File: src/rtl/i2c_slave_burst.sv
`default_nettype none
// ============================================================================
// Module      : i2c_slave_burst
// Description : I2C target with a 1- or 2-byte register pointer, burst
//               read/write with optional pointer auto-increment, SCL/SDA
//               glitch filtering and a programmable SDA hold delay. Drives a
//               simple strobe-based register bus.
// Ports       : clk, rst        - system clock, synchronous active-high reset
//               scl_i, sda_i    - asynchronous bus pins
//               sda_o, sda_oe   - open-drain SDA drive (sda_oe=1 pulls low)
//               reg_addr        - register pointer
//               reg_wdata/reg_wr- write data and 1-clk write strobe
//               reg_rd/reg_rdata- 1-clk read strobe, data sampled next clk
//               busy, xfer_done - bus activity / end-of-transaction pulse
// Revision    : 1.0 - initial release
// ============================================================================
module i2c_slave_burst #(
    parameter logic [6:0] SLAVE_ADDR = 7'h50,
    parameter int         REG_AW     = 8,
    parameter int         FILTER_LEN = 3,
    parameter int         SDA_HOLD   = 4,
    parameter int         AUTO_INC   = 1
) (
    input  logic              clk,
    input  logic              rst,
    input  logic              scl_i,
    input  logic              sda_i,
    output logic              sda_o,
    output logic              sda_oe,
    output logic [REG_AW-1:0] reg_addr,
    output logic [7:0]        reg_wdata,
    output logic              reg_wr,
    output logic              reg_rd,
    input  logic [7:0]        reg_rdata,
    output logic              busy,
    output logic              xfer_done
);

    localparam int                c_FCW       = $clog2(FILTER_LEN + 1);
    localparam logic [c_FCW-1:0]  c_FCNT_MAX  = c_FCW'(FILTER_LEN - 1);
    localparam int                c_HCW       = $clog2(SDA_HOLD + 1);
    localparam logic [c_HCW-1:0]  c_HOLD_INIT = c_HCW'(SDA_HOLD - 1);
    localparam logic [1:0]        c_PTR_BYTES = 2'(REG_AW / 8);
    localparam logic [REG_AW-1:0] c_INC       = (AUTO_INC != 0) ? REG_AW'(1) : '0;

    localparam logic [3:0] c_IDLE      = 4'd0;
    localparam logic [3:0] c_DEV_ADDR  = 4'd1;
    localparam logic [3:0] c_DEV_ACK   = 4'd2;
    localparam logic [3:0] c_PTR       = 4'd3;
    localparam logic [3:0] c_PTR_ACK   = 4'd4;
    localparam logic [3:0] c_WDATA     = 4'd5;
    localparam logic [3:0] c_WDATA_ACK = 4'd6;
    localparam logic [3:0] c_RDATA     = 4'd7;
    localparam logic [3:0] c_RDATA_ACK = 4'd8;
    localparam logic [3:0] c_IGNORE    = 4'd9;

    // Pin conditioning: index 0 = SCL, index 1 = SDA. Accepted values reset
    // to 1 (idle bus level).
    logic [1:0]       w_pin_in;
    logic [1:0]       r_sync1, r_sync2, r_filt, r_filt_d;
    logic [c_FCW-1:0] r_fcnt [2];

    assign w_pin_in = {sda_i, scl_i};

    always_ff @(posedge clk) begin
        if (rst) begin
            r_sync1  <= 2'b11;
            r_sync2  <= 2'b11;
            r_filt   <= 2'b11;
            r_filt_d <= 2'b11;
            for (int i = 0; i < 2; i++) r_fcnt[i] <= '0;
        end else begin
            r_sync1  <= w_pin_in;
            r_sync2  <= r_sync1;
            r_filt_d <= r_filt;
            for (int i = 0; i < 2; i++) begin
                // A new level is accepted only after FILTER_LEN consecutive
                // samples that differ from the currently accepted level.
                if (r_sync2[i] == r_filt[i]) begin
                    r_fcnt[i] <= '0;
                end else if (r_fcnt[i] == c_FCNT_MAX) begin
                    r_filt[i] <= r_sync2[i];
                    r_fcnt[i] <= '0;
                end else begin
                    r_fcnt[i] <= r_fcnt[i] + 1'b1;
                end
            end
        end
    end

    logic w_scl_rise, w_scl_fall, w_start, w_stop, w_sda;
    assign w_sda      = r_filt[1];
    assign w_scl_rise = r_filt[0] & ~r_filt_d[0];
    assign w_scl_fall = ~r_filt[0] & r_filt_d[0];
    assign w_start    = ~r_filt[1] & r_filt_d[1] & r_filt[0] & r_filt_d[0];
    assign w_stop     = r_filt[1] & ~r_filt_d[1] & r_filt[0] & r_filt_d[0];

    logic [3:0]        r_state, w_state_next;
    logic [3:0]        r_bit_cnt;
    logic [7:0]        r_shift;
    logic [1:0]        r_ptr_cnt;
    logic [REG_AW-1:0] r_ptr, w_ptr_load;
    logic [7:0]        r_reg_wdata, w_rx_byte;
    logic              r_reg_wr, r_reg_rd, r_rd_pend, r_rd_lat;
    logic              r_rw, r_acked, r_busy, r_xfer_done;
    logic              r_sda_oe, r_hold_pend, w_oe_target;
    logic [c_HCW-1:0]  r_hold_cnt;
    logic              w_byte_done, w_addr_match;

    assign w_rx_byte    = {r_shift[6:0], w_sda};
    assign w_byte_done  = (r_bit_cnt == 4'd8);
    assign w_addr_match = (r_shift[7:1] == SLAVE_ADDR);

    // Pointer bytes arrive MSB first; each completed byte lands in its slot.
    if (REG_AW > 8) begin : g_ptr_multi
        always_comb begin
            w_ptr_load = r_ptr;
            if (r_ptr_cnt == 2'd0) w_ptr_load[REG_AW-1 -: 8] = w_rx_byte;
            else                   w_ptr_load[7:0]           = w_rx_byte;
        end
    end else begin : g_ptr_single
        assign w_ptr_load = w_rx_byte;
    end

    always_ff @(posedge clk) begin
        if (rst) r_state <= c_IDLE;
        else     r_state <= w_state_next;
    end

    always_comb begin
        w_state_next = r_state;
        w_oe_target  = 1'b0;
        if (w_start) begin
            w_state_next = c_DEV_ADDR;
        end else if (w_stop) begin
            w_state_next = c_IDLE;
        end else begin
            case (r_state)
                c_DEV_ADDR:  if (w_scl_fall && w_byte_done)
                                 w_state_next = w_addr_match ? c_DEV_ACK : c_IGNORE;
                c_DEV_ACK:   if (w_scl_fall) w_state_next = r_rw ? c_RDATA : c_PTR;
                c_PTR:       if (w_scl_fall && w_byte_done) w_state_next = c_PTR_ACK;
                c_PTR_ACK:   if (w_scl_fall)
                                 w_state_next = (r_ptr_cnt == c_PTR_BYTES) ? c_WDATA : c_PTR;
                c_WDATA:     if (w_scl_fall && w_byte_done) w_state_next = c_WDATA_ACK;
                c_WDATA_ACK: if (w_scl_fall) w_state_next = c_WDATA;
                c_RDATA:     if (w_scl_fall && w_byte_done) w_state_next = c_RDATA_ACK;
                // Master NACK ends the read burst right at the sampling edge.
                c_RDATA_ACK: if (w_scl_rise && w_sda) w_state_next = c_IGNORE;
                             else if (w_scl_fall)     w_state_next = c_RDATA;
                default:     ;
            endcase
        end
        // Level SDA should take once the hold delay after SCL fall expires.
        case (r_state)
            c_DEV_ACK, c_PTR_ACK, c_WDATA_ACK: w_oe_target = 1'b1;
            c_RDATA:                           w_oe_target = ~r_shift[7];
            default:                           w_oe_target = 1'b0;
        endcase
    end

    always_ff @(posedge clk) begin
        if (rst) begin
            r_bit_cnt   <= '0;
            r_shift     <= '0;
            r_ptr_cnt   <= '0;
            r_ptr       <= '0;
            r_reg_wdata <= '0;
            r_reg_wr    <= 1'b0;
            r_reg_rd    <= 1'b0;
            r_rd_pend   <= 1'b0;
            r_rd_lat    <= 1'b0;
            r_rw        <= 1'b0;
            r_acked     <= 1'b0;
            r_busy      <= 1'b0;
            r_xfer_done <= 1'b0;
            r_sda_oe    <= 1'b0;
            r_hold_pend <= 1'b0;
            r_hold_cnt  <= '0;
        end else begin
            r_reg_wr    <= 1'b0;
            r_reg_rd    <= r_rd_pend;
            r_rd_pend   <= 1'b0;
            r_rd_lat    <= r_reg_rd;
            r_xfer_done <= 1'b0;
            if (r_reg_wr) r_ptr <= r_ptr + c_INC;
            if (w_start || w_stop) begin
                r_bit_cnt   <= '0;
                r_sda_oe    <= 1'b0;
                r_hold_pend <= 1'b0;
                r_busy      <= w_start;
                if (w_stop) begin
                    r_xfer_done <= r_acked;
                    r_acked     <= 1'b0;
                end
            end else begin
                if (w_scl_rise) begin
                    case (r_state)
                        c_DEV_ADDR, c_PTR, c_WDATA: begin
                            r_shift   <= w_rx_byte;
                            r_bit_cnt <= r_bit_cnt + 4'd1;
                        end
                        c_RDATA: r_bit_cnt <= r_bit_cnt + 4'd1;
                        default: ;
                    endcase
                    if (r_state == c_PTR && r_bit_cnt == 4'd7) begin
                        r_ptr     <= w_ptr_load;
                        r_ptr_cnt <= r_ptr_cnt + 2'd1;
                    end
                    if (r_state == c_WDATA && r_bit_cnt == 4'd7) begin
                        r_reg_wdata <= w_rx_byte;
                        r_reg_wr    <= 1'b1;
                    end
                    // Read strobe is issued one clk later so that it sees the
                    // already-advanced pointer after a master ACK.
                    if (r_state == c_DEV_ACK && r_rw) r_rd_pend <= 1'b1;
                    if (r_state == c_RDATA_ACK && !w_sda) begin
                        r_ptr     <= r_ptr + c_INC;
                        r_rd_pend <= 1'b1;
                    end
                end
                if (w_scl_fall) begin
                    if (w_byte_done) r_bit_cnt <= '0;
                    if (r_state == c_DEV_ADDR && w_byte_done) begin
                        r_rw      <= r_shift[0];
                        r_ptr_cnt <= '0;
                        if (w_addr_match) r_acked <= 1'b1;
                    end
                    if (r_state == c_RDATA && !w_byte_done) r_shift <= {r_shift[6:0], 1'b0};
                    r_hold_pend <= 1'b1;
                    r_hold_cnt  <= c_HOLD_INIT;
                end else if (r_hold_pend) begin
                    if (r_hold_cnt == '0) begin
                        r_hold_pend <= 1'b0;
                        r_sda_oe    <= w_oe_target;
                    end else begin
                        r_hold_cnt <= r_hold_cnt - 1'b1;
                    end
                end
            end
            if (r_rd_lat) r_shift <= reg_rdata;
        end
    end

    assign sda_o     = 1'b0;
    assign sda_oe    = r_sda_oe;
    assign reg_addr  = r_ptr;
    assign reg_wdata = r_reg_wdata;
    assign reg_wr    = r_reg_wr;
    assign reg_rd    = r_reg_rd;
    assign busy      = r_busy;
    assign xfer_done = r_xfer_done;

endmodule
`default_nettype wire

File: config.mk
export PLATFORM = asap7
export DESIGN_NAME = i2c_slave_burst
export DESIGN_NICKNAME = d
export VERILOG_FILES = /design/src/rtl/i2c_slave_burst.sv
export SDC_FILE = /design/constraint.sdc
export NUM_CORES = 1
export LEC_CHECK = 0
export BUFFER_PORTS_ARGS = -buffer_cell BUFx2_ASAP7_75t_R
export CAP_MARGIN = 30
export CORE_ASPECT_RATIO = 1.75
export CORE_MARGIN = 1.5
export CORE_UTILIZATION = 64
export CORNER = TC
export CTS_CLUSTER_DIAMETER = 10
export CTS_CLUSTER_SIZE = 10
export DETAILED_ROUTE_END_ITERATION = 10
export MAX_ROUTING_LAYER = M5
export PLACE_DENSITY = 0.87
export SYNTH_ARGS = -nofsm -noshare
export SYNTH_HDL_FRONTEND = slang
export SYNTH_SLANG_ARGS = --single-unit
File: constraint.sdc
# times in ps, capacitances in fF
create_clock -name clk -period 620 [get_ports clk]
set_input_delay 31 -clock clk [delete_from_list [all_inputs] [get_ports clk]]
set_output_delay 31 -clock clk [all_outputs]
set_load 0.5 [all_outputs]
Word-level counts from Yosys, hierarchy flattened

Memory sizes are Yosys's and may differ from the RTL's.
Index checks and enable logic that the tools add are counted.

Memory bits (writable): 4
Memories kept: 1
Bits in registers: 55

Bitwise gates (word level): 25
Reduce and logical (&&, ||, !) cells: 34
Add/sub/neg operators: 6
Equal/unequal tests: 35
Multiplexer cells: 79

Memories:

| name   | words | bits a word | rd ports | clocked after memory_dff | wr ports | RTL line | source |
|---|---|---|---|---|---|---|---|
| r_fcnt | 2     | 2           | 2        | 0                        | 2        | 61       | `logic [c_FCW-1:0] r_fcnt [2];` |

Operator list:

| kind                                           | count |
|---|---|
| 2-to-1 mux 8 bit                               | 11 |
| 2-to-1 mux 4 bit                               | 14 |
| 2-to-1 mux 1 bit                               | 37 |
| one-hot mux 4 bit (8 select lines)             | 1 |
| != test 4 bit (second input constant)          | 7 |
| == test 4 x 3 -> 1 bit (second input constant) | 5 |
| 2-to-1 mux 2 bit                               | 10 |
| != test 2 bit (second input constant)          | 10 |
| AND reduction 9 bit                            | 2 |
| 2-to-1 mux 3 bit                               | 5 |
| OR reduction 3 bit                             | 5 |
| AND reduction 3 bit                            | 4 |
| inverter 1 bit                                 | 11 |
| nonzero test 10 bit                            | 1 |
| adder 8 x 1 -> 8 bit (second input constant)   | 1 |
| AND 1 bit                                      | 8 |
| == test 4 x 2 -> 1 bit (second input constant) | 2 |
| == test 4 bit (second input constant)          | 2 |
| logical AND 1 bit                              | 8 |
| nonzero test 2 bit                             | 4 |
| nonzero test 8 bit                             | 1 |
| == test 7 bit (second input constant)          | 1 |
| adder 2 x 1 -> 2 bit (second input constant)   | 3 |
| OR 1 bit                                       | 6 |
| 16 further kinds                               | 20 |

Longest topological paths before layout

Gate-level depths: netlist of the first run.

Depth after elaboration: 8
Depth in mapped cells: 7
Gate-level depth less buffers: 5

Worst setup path after synthesis of the first run

OpenSTA, ideal clock, no wires.

Path kind: flip-flop to flip-flop
From: register r_bit_cnt[1]
To: register r_reg_wdata[6] (netlist: reg_wdata[6])
Period minus slack after synthesis: 287.2 ps
Slack: 332.8 ps
Arrival: 267.1 ps
Cell stages (with the launch flop): 8
Buffers on the path: 2
Library setup time: 20.1 ps
Path through: DFFHQNx1 -> OR2x2 -> OR3x1 -> OR5x1 -> BUFx3 -> BUFx3 -> NAND2x1 -> OA211x2

Word-level cells in the longest chain between the ends: 3

Ends and longest elaborated chain:

| what                                 | RTL line | source |
|---|---|---|
| from (decl)                          | 99       | `logic [3:0] r_bit_cnt;` |
| from (signal assigned)               | 201      | `r_bit_cnt <= r_bit_cnt + 4'd1;` |
| from (signal assigned)               | 203      | `c_RDATA: r_bit_cnt <= r_bit_cnt + 4'd1;` |
| == test 4 x 3 -> 1 bit               | 210      | `if (r_state == c_WDATA && r_bit_cnt == 4'd7) begin` |
| logical AND 1 bit                    | 210      |  |
| AND reduction 3 bit (no source line) | n/a      |  |
| to (signal assigned)                 | 211      | `r_reg_wdata <= w_rx_byte;` |
| to (decl)                            | 103      | `logic [7:0] r_reg_wdata, w_rx_byte;` |

No other way between the ends.
A chain may end at the register's enable or synchronous reset.

Worst setup path in the final report of the first run

From: register r_state[0]
To: register r_reg_wdata[0] (netlist: reg_wdata[0])

Word-level cells in the longest chain between the ends: 3

Ends and longest elaborated chain:

| what                                 | RTL line | source |
|---|---|---|
| from (decl)                          | 98       | `logic [3:0] r_state, w_state_next;` |
| from (signal assigned)               | 126      | `if (rst) r_state <= c_IDLE;` |
| from (signal assigned)               | 127      | `else r_state <= w_state_next;` |
| == test 4 x 3 -> 1 bit               | 210      |  |
| logical AND 1 bit                    | 210      |  |
| AND reduction 3 bit (no source line) | n/a      |  |

No other way between the ends.

==> impl_results.md, run 1 <==
* Setup violators final at 0
* CTS resizes at 0
* Antenna fix cells at 0
* Fin Clk Skew at 3.848 ps
* Number of max-cap violations at 0
* Initial Utilization at 65.76%
* Leading cell types in the layout, fill and taps excluded: DFFHQNx1, INVx1, BUFx2
* Die X at 9.595 um
* M3 wire len at 558 um
* Fraction of layout cells with a size suffix above 1 at 31.43%
* Global placer's final weighted congestion at 0.6134
* Reg-to-reg startpoint: r_state[0]$_SDFFE_PP0P_
* TritonCTS clock tree: done
* WL M4 at 62 um
* Largest net degree at the start of global routing at 31
* Routed Antenna Nets at 0
* Hold Path Origin: reg_rdata[1]
* Filler instances at 381
* Row count at 42
* Die outline area at 139.5 um2
* Yosys reg bits at 59
* Num CTS Buffers at 9
* CP startpoint: r_state[0]$_SDFFE_PP0P_
* Grt ovf at 0
* Net Count, Synth at 402
* Hold crit path type: in -> reg
* Slew Limit Fails at 0
* Status: finished, final reports clean
* DRT M2 WL at 318 um
* Drt initial violations at 109
* PortBufs at 32
* Reg clk slew, reported paths at 20 ps
* CP Launch Type: flip-flop
* Residual DRC at 0
* Clock sinks at 59
* Final Hold Vio Count at 0
* CP Capture Type: flip-flop
* Post-Syn Instances at 390
* HPWL after DPL at 728.9 um
* Final non-filler cell total at 504
* RSZ-0062 raised after global routing: false
* Gr usage total at 11.73%
* Post-Place Cells at 480
* Synth cell types at 37
* Worst-Skew Late Latency at 62 ps
* Wire per inst at 1.944 um
* IO Pins at 34
* Clk root buf: BUFx4
* Pwr/cell area at 4029 nW/um2
* Smallest hold slack at 5.985 ps
* Period utilization at 60.88%
* Die Ht at 14.54 um
* Critical path peak fanout at 16
* First-pass iteration count of the detailed router at 4
* Synthesized cell area at 48.73 um2
* Max_slew headroom at 33.97%
* LEAKAGE at 51.90 nW
* Tmin final at 377.4 ps
* Max Clk Rate at 2.649 GHz
* Syn. warnings at 1
* Most common cell after layout, fill and taps aside: DFFHQNx1
* Vias in the first global route at 3,380
* Arrival time at the worst endpoint at 426 ps
* Final nets at 427
* Vias/cell at 7.093
* Peak supply drop at 1.252 mV
* Global-route wire length before repair at 1596 um
* Core area at 74.10 um2
* Fin util at 72.83%
* Power Total at 0.2174 mW
* Most common flop cell mapped by yosys: DFFHQNx1
* Kind of critical path: reg -> reg
* Tightest Pin Transition at 211.3 ps
* Asr flop ratio synth at 0%
* Setup TNS at 0 ps
* Routed WL at 980 um
* Via count at 3,575
* H-tree levels at 3
* Clock tree buffer depth at 2
* Syn_area_per_cell at 0.1249 um2
* Worst EP required at 669 ps
* Area grow syn2layout at 10.74%
* Post-synthesis sequential area ratio at 35.31%
-- registers in the layout, summed over array words and instances (netlist names), 2 cells and up --
signal and count:
r_filt_d 2, r_filt 2, reg_wdata 8, reg_addr 8, r_bit_cnt 4, r_shift 8, r_fcnt 4, r_sync2 2
r_sync1 2, r_hold_cnt 3, r_state 4, r_ptr_cnt 2
-- kinds of logic (layout without fill, tap and decap cells) --
group                  after synthesis  count (layout)  share of synthesized area (%)
buffers and inverters               82             112                          9.425
other                                1               1                        0.08977
flip-flops                          59              59                          35.31
AND/OR/NAND/NOR                    143             143                          27.53
XOR/XNOR                            15              15                          4.937
AO/OA/AOI/OAI                       90              90                          22.71
-- critical path, cell delays in order (launching register included) --
cell and delay [ps]:
DFFHQNx1 84, INVx1 73, NAND2x1 39, OR5x1 106, NAND2x1 28, OA211x2 31
-- where the power goes --
part	leakage [nW]	internal, mW	switching (mW)
Sequential	12.9	0.112	0.000311
Combinational	36.4	0.00224	0.00316
Clock	2.59	0.0574	0.0418
Total	51.9	0.172	0.0453
-- final timing paths --
path / to / slack (ps) / depth (start not counted)
setup / recovery: reg_wdata[0]$_SDFFE_PP0P_ / 243 / 5
hold / removal: r_shift[1]$_SDFFE_PP0P_ / 6 / 4
setup reg to reg: reg_wdata[0]$_SDFFE_PP0P_ / 243 / 5
hold reg to reg: r_sync2[0]$_SDFF_PP1_ / 48 / 1
-- routing by layer --
layer	GRT usage, %	part of all wire, %
M2	16.66	32
M3	20.52	57
M4	2.156	6.3
M5	3.864	4.3
M6	-	0
M7	-	0
-- metrics by stage --
stage          area, um2  worst slack, ps
2_1_floorplan      48.73            332.8
3_3_place_gp       51.37            259.4
3_5_place_dp       51.37            250.2
4_1_cts            53.96            250.5
5_1_grt            53.96            230.9
6_report           53.96            242.6
-- cells in the mapped netlist (all sizes together), types with 9 or more instances --
library cell / number / area, um2
AOI21: 11 / 1.283
XNOR2: 11 / 1.764
INV: 56 / 2.449
DFFHQN: 59 / 17.20
OA211: 21 / 2.449
OR3: 21 / 1.837
BUF: 26 / 2.143
AO221: 9 / 1.312
AND5: 9 / 1.225
NOR2: 9 / 0.7873
AO21: 15 / 1.312
AND2: 17 / 1.487
NAND2: 30 / 2.624
OR4: 9 / 0.9185
AND3: 26 / 2.274
-- cell type report --
type / instances / area [um2] / area share [%]
clock buffers: 14 / 1.866 / 3.459
clock inverters: 2 / 0.1458 / 0.2702
inverters: 56 / 2.449 / 4.539
multi-input cells: 248 / 26.89 / 49.82
flip-flops and latches: 59 / 17.20 / 31.88
well taps: 84 / 2.449 / 4.539
tie cells: 1 / 0.04374 / 0.08106
repair buffers: 40 / 2.916 / 5.404
-- repair_timing --
item / CTS / global route
hold endpoints to repair: 8 / 0
hold buffers: 8 / 0
endpoints found under the setup margin: 0 / 0
setup buffers: 0 / 0
No activity file was read; power rests on OpenSTA's default activity.
==> run 2: changes to the inputs <==
CORE_UTILIZATION = 54   (was 64)
PLACE_DENSITY = 0.78   (was 0.87)
clock period = 340 ps   (was 620 ps; I/O delays follow)
==> run 2 against run 1 <==
Clock power is 73% higher. Critical path depth stayed put. Die area is 14% higher. Core utilization is 9.9 points lower. Clock-buffer cell count is 2 lower. Cell area is 3.3% higher. Sequential share of layout area is 1.0 points lower. Cell count is 5.6% higher. Wire length is 5.7% higher. Via count is 0.36% higher. First-iteration DRC count is 29% lower. Critical endpoint is now r_ptr_cnt[1]$_SDFFE_PP0N_.
==> impl_results.md, run 2 (synthesis gave the netlist of run 1 again) <==
* Status: finished, final reports clean
* Vias in the first global route at 3,484 (+3.1%)
* Filler instances at 510 (+34%)
* Die outline area at 158.5 um2 (+14%)
* Post-DP Area at 52.53 um2 (+2.3%)
* WL M4 at 67 um (+8.1%)
* NetSw at 0.08842 mW (+95%)
* Row count at 46 (+9.5%)
* Int Pwr at 0.3007 mW (+75%)
* Global-route wire length before repair at 1633 um (+2.3%)
* Wire per inst at 1.947 um (+0.15%)
* LEAKAGE at 54.55 nW (+5.1%)
* Period utilization at 89.24% (+28 points)
* Die Ht at 15.57 um (+7.0%)
* Reg power frac at 52.8% (+0.9 points)
* Top layer used by detailed routing: M5
* Number of max-cap violations at 0 (unchanged)
* Setup TNS at 0 ps (unchanged)
* Combinational Power Share at 3.1% (+0.6 points)
* Clock tree buffer depth at 2 (unchanged)
* Largest net degree at the start of global routing at 31 (unchanged)
* Routed Antenna Nets at 0 (unchanged)
* Fin Clk Skew at 4.048 ps (+0.1996 ps)
* Most common cell after layout, fill and taps aside: DFFHQNx1
* Vias/cell at 6.744 (-4.9%)
* Gr usage total at 10.65% (-1.1 points)
* Drt initial violations at 77 (-29%)
* Fraction of layout cells with a size suffix above 1 at 34.55% (+3.1 points)
* Tmin final at 303.4 ps (-74.01 ps)
* Clock sinks at 59 (unchanged)
* Global placer's final weighted congestion at 0.6134 (unchanged)
* First-pass iteration count of the detailed router at 4 (unchanged)
* Arrival time at the worst endpoint at 355 ps (-72 ps)
* Tightest Pin Transition at 209.1 ps (-2.191 ps)
* Worst EP required at 391 ps (-278 ps)
* Final nets at 447 (+4.7%)
* Pwr/cell area at 6984 nW/um2 (+73%)
* Num CTS Buffers at 9 (unchanged)
* Slew Limit Fails at 0 (unchanged)
* Worst-Skew Late Latency at 63 ps (about the same)
* Reg2reg setup slack at 37 ps (-206 ps)
* Leading cell types in the layout, fill and taps excluded: DFFHQNx1, INVx1, BUFx2
* Clk pwr share at 44.1% (-1.5 points)
* Routed WL at 1036 um (+5.7%)
* Post-route cell area at 55.72 um2 (+3.3%)
* Kind of critical path: reg -> reg
* WHS Path Cells at 4 (unchanged)
* H-tree levels at 3 (unchanged)
* Grt ovf at 0 (unchanged)
* Sw Ratio at 22.72% (+1.9 points)
* RSZ-0062 raised after global routing: false
* Initial Utilization at 55.04% (-11 points)
* Crit-path cells: INVx1 > AND5x1 > AND4x1 > AND3x1 > OA21x2
* Via count at 3,588 (+0.36%)
* HPWL after DPL at 762.5 um (+4.6%)
* Final Hold Vio Count at 0 (unchanged)
* IO Pins at 34 (unchanged)
* Worst R2R Path Depth at 5 (unchanged)
* CP Launch Type: flip-flop
* Postcts setup bufs at 0 (unchanged)
* Residual DRC at 0 (unchanged)
* Reg clk slew, reported paths at 22 ps (+2 ps)
* Clk root buf: BUFx4
* TritonCTS clock tree: done
* Hold crit path type: in -> reg
* Die X at 10.18 um (+6.1%)
* Max Clk Rate at 3.296 GHz (+24%)
* CP max stage cell: DFFHQNx1
* CP Capture Type: flip-flop
* Area grow syn2layout at 14.36%
* CP max stage delay at 84 ps (-22 ps)
* Max_slew headroom at 34.65% (+0.68 points)
* PortBufs at 32 (unchanged)
* Peak supply drop at 2.054 mV (+64%)
* Critical path peak fanout at 11 (-5)
* Antenna fix cells at 0 (unchanged)
* M3 wire len at 589 um (+5.6%)
* CTS resizes at 0 (unchanged)
* DRT M2 WL at 341 um (+7.2%)
* Core area at 88.53 um2 (+19%)
* Setup violators final at 0 (unchanged)
[run 2: critical path, delay by kind of cell (launching register included)]
family	cells	cell delay, ps
and+or+nand+nor	3	143
AOI/OAI and AO/OA	1	21
DFF	1	84
buffers and inverters	1	43
[run 2: layout make-up]
type                       count  area, um2  share of cell area, %
sequential                    59      17.20                  30.87
multi-input combinational    248      26.89                  48.25
clock buffer                  12      1.531                  2.747
tie                            1    0.04374                0.07849
timing repair buffer          60      4.578                  8.216
clock inverter                 4     0.3499                 0.6279
tap                           92      2.683                  4.814
inverter                      56      2.449                  4.396
[run 2: timing repair]
item | 4_1_cts | 5_1_grt
endpoints found under the setup margin | 0 | 0
hold endpoints to repair | 10 | 0
hold buffers | 18 | 0
[run 2: final timing paths]
path                                         startpoint                        end
worst max register to register  r_state[1]$_SDFFE_PP0P_  r_ptr_cnt[1]$_SDFFE_PP0N_
worst min register to register    r_sync1[0]$_SDFF_PP1_      r_sync2[0]$_SDFF_PP1_
worst min-delay path                              scl_i      r_sync1[0]$_SDFF_PP1_
worst max-delay path            r_state[1]$_SDFFE_PP0P_  r_ptr_cnt[1]$_SDFFE_PP0N_
[run 2: power groups by stage]
stage	registers [mW]	logic, mW	clock network [mW]
floorplan	0.214	0.00594	0
global placement	0.214	0.00868	0
detailed placement	0.214	0.00870	0
CTS	0.205	0.0122	0.174
global route	0.205	0.0129	0.180
finish	0.205	0.0122	0.172
[run 2: metal layers]
metal	vias up	global-route usage (%)
M1	1458	-
M2	1900	14.79
M3	192	19.05
M4	38	1.964
M5	0	3.304
M6	0	-
M7	-	-
[run 2: through the flow]
step / instances / power (mW) / util (%) / hold slack [ps] / setup WS, ps
floorplan: 390 / 0.2199 / - / 24.32 / 52.77
global placement: 498 / 0.2226 / 59.34 / 42.39 / 46.99
detailed placement: 498 / 0.2227 / 59.34 / 42.81 / 40.79
CTS: 532 / 0.3915 / 62.94 / 6.614 / 40.15
global route: 532 / 0.3984 / 62.94 / 4.270 / 29.46
finish: 532 / 0.3892 / 62.94 / 7.688 / 36.57
==> run 3: changes to the inputs <==
CORE_MARGIN = 1   (was 1.5)
TNS_END_PERCENT = 100   (was unset)
==> run 3 against run 2 <==
Core utilization is 0.51 points higher. Clock power is 13% higher. Combinational power hardly changed. First-iteration DRC count is 49% higher. Cell count is 0.38% higher. Clock-buffer cell count is 1 higher.
==> impl_results.md, run 3 (synthesis gave the netlist of run 1 again) <==
* Status: finished, final reports clean
* Largest net degree at the start of global routing at 31 (unchanged)
* Reg-to-reg startpoint: reg_addr[0]$_SDFF_PP0_
* Core area at 88.53 um2 (unchanged)
* Routed WL at 1007 um (-2.8%)
* PortBufs at 32 (unchanged)
* Via count at 3,653 (+1.8%)
* Reg clk slew, reported paths at 23 ps (about the same)
* TritonCTS clock tree: done
* Setup TNS at 0 ps (unchanged)
* Row count at 46 (unchanged)
* Clk root buf: BUFx4
* Hold Path Origin: reg_rdata[4]
* Setup violators final at 0 (unchanged)
* Grt ovf at 0 (unchanged)
* Filler instances at 464 (-9.0%)
* Sw Ratio at 21.76% (-0.96 points)
* Post-DP Area at 52.71 um2 (+0.33%)
* Clock sinks at 59 (unchanged)
* Number of max-cap violations at 0 (unchanged)
* Fraction of layout cells with a size suffix above 1 at 34.84% (+0.30 points)
* Fin Clk Skew at 3.803 ps (-0.2452 ps)
* Residual DRC at 0 (unchanged)
* Global placer's final weighted congestion at 0.5665 (-7.6%)
* Hold-fix buffers at CTS at 18 (unchanged)
* RSZ-0062 raised after global routing: false
* Reg2reg setup slack at 41 ps (+5 ps)
* Final nets at 449 (+0.45%)
* Num CTS Buffers at 9 (unchanged)
* CTS resizes at 0 (unchanged)
* Kind of critical path: reg -> reg
* CP max stage delay at 82 ps (-2 ps)
* Vias/cell at 6.841 (+1.4%)
* CP max stage cell: DFFHQNx1
* Leading cell types in the layout, fill and taps excluded: DFFHQNx1, INVx1, BUFx2
* Top cell by count, worst path: OA211x2
* CP startpoint: reg_addr[0]$_SDFF_PP0_
* Clock tree buffer depth at 2 (unchanged)
* Worst-Skew Late Latency at 62 ps (about the same)
* CP top delay family: simple AND/OR/NAND/NOR gates
* Max Clk Rate at 3.349 GHz (+1.6%)
* H-tree levels at 3 (unchanged)
* Period utilization at 87.83% (-1.4 points)
* Crit-path cells: OR5x1 > OR3x1 > OA211x2 > OR4x1 > OA211x2
* Vias in the first global route at 3,439 (-1.3%)
* Global-route wire length before repair at 1626 um (-0.43%)
* WP buf/inv at 0 (-1)
* Arrival time at the worst endpoint at 358 ps (+4 ps)
* Hold crit path type: in -> reg
* Multi-input gate area at 26.89 um2 (unchanged)
* Initial Utilization at 55.04% (unchanged)
* CP Capture Type: flip-flop
* Slew Limit Fails at 0 (unchanged)
* NetSw at 0.08954 mW (+1.3%)
* Tightest Pin Transition at 206.9 ps (-2.170 ps)
* Critical path peak fanout at 10 (-1)
* Most common cell after layout, fill and taps aside: DFFHQNx1
* Drt initial violations at 115 (+49%)
* Int Pwr at 0.3218 mW (+7.0%)
* IO Pins at 34 (unchanged)
* Wire per inst at 1.886 um (-3.2%)
* First-pass iteration count of the detailed router at 4 (unchanged)
* Die X at 9.180 um (-9.8%)
* Antenna fix cells at 0 (unchanged)
* CP Launch Type: flip-flop
* Die outline area at 133.7 um2 (-16%)
* Fin util at 63.46% (+0.51 points)
* Area grow syn2layout at 15.29%
* Reg power frac at 49.9% (-2.9 points)
* Pwr/cell area at 7324 nW/um2 (+4.9%)
* Postcts setup bufs at 0 (unchanged)
* Clk pwr share at 47.1% (+3.0 points)
* Gr usage total at 12.45% (+1.8 points)
* Max_slew headroom at 35.33% (+0.68 points)
* HPWL after DPL at 728.7 um (-4.4%)
* Combinational Power Share at 3.0% (about the same)
* Peak supply drop at 2.035 mV (-0.93%)
* Smallest hold slack at 9.023 ps (+1.335 ps)
* LEAKAGE at 55.44 nW (+1.6%)
* Die Ht at 14.57 um (-6.4%)
* Post-route cell area at 56.18 um2 (+0.81%)
* Routed Antenna Nets at 0 (unchanged)
* Tmin final at 298.6 ps (-4.818 ps)
* FF+latch area at 17.20 um2 (unchanged)
* Worst EP required at 400 ps (+9 ps)
* Final Hold Vio Count at 0 (unchanged)
[run 3: cell types whose count changed in the layout (fill, tap and decap cells not counted), sizes merged]
cell  before  now
BUF       72   75
INV       60   59
[run 3: power by group through the flow]
stage	Sequential, mW	Clock (mW)	Combinational, mW
final	0.205	0.194	0.0122
after global routing	0.205	0.201	0.0128
after CTS	0.205	0.195	0.0122
after detailed placement	0.214	0	0.00874
after global placement	0.214	0	0.00863
after floorplan	0.214	0	0.00594
[run 3: layout make-up]
type | count | share of cell area, %
clock buffer | 13 | 3.348
clock inverter | 3 | 0.4931
inverter | 56 | 4.360
multi-input combinational | 248 | 47.86
sequential | 59 | 30.63
tap | 92 | 4.776
tie | 1 | 0.07786
timing repair buffer | 62 | 8.461
[run 3: worst paths after layout]
check        cells after the start                 endpoint
max                              5   reg_addr[5]$_SDFF_PP0_
min                              5  r_shift[4]$_SDFFE_PP0P_
max reg2reg                      5   reg_addr[5]$_SDFF_PP0_
min reg2reg                      1    r_sync2[1]$_SDFF_PP1_
[run 3: per-layer routing]
metal	up-vias	global-route usage, %	routed length, um
M7	-	-	0
M5	0	3.708	36
M2	1956	17.19	327
M3	195	22.87	580
M1	1462	-	-
M4	40	1.989	62
M6	0	-	0
[run 3: per-stage QoR]
step	setup WS [ps]	instances	power, mW
2_1_floorplan	52.77	390	0.2199
3_3_place_gp	52.18	500	0.2226
3_5_place_dp	48.62	500	0.2227
4_1_cts	45.56	534	0.4123
5_1_grt	37.23	534	0.4192
6_report	41.39	534	0.4114
[run 3: worst min-delay path: stages]
cell,delay (ps)
BUFx2,15
BUFx2,17
BUFx2,17
NAND2x1,10
AOI21x1,10
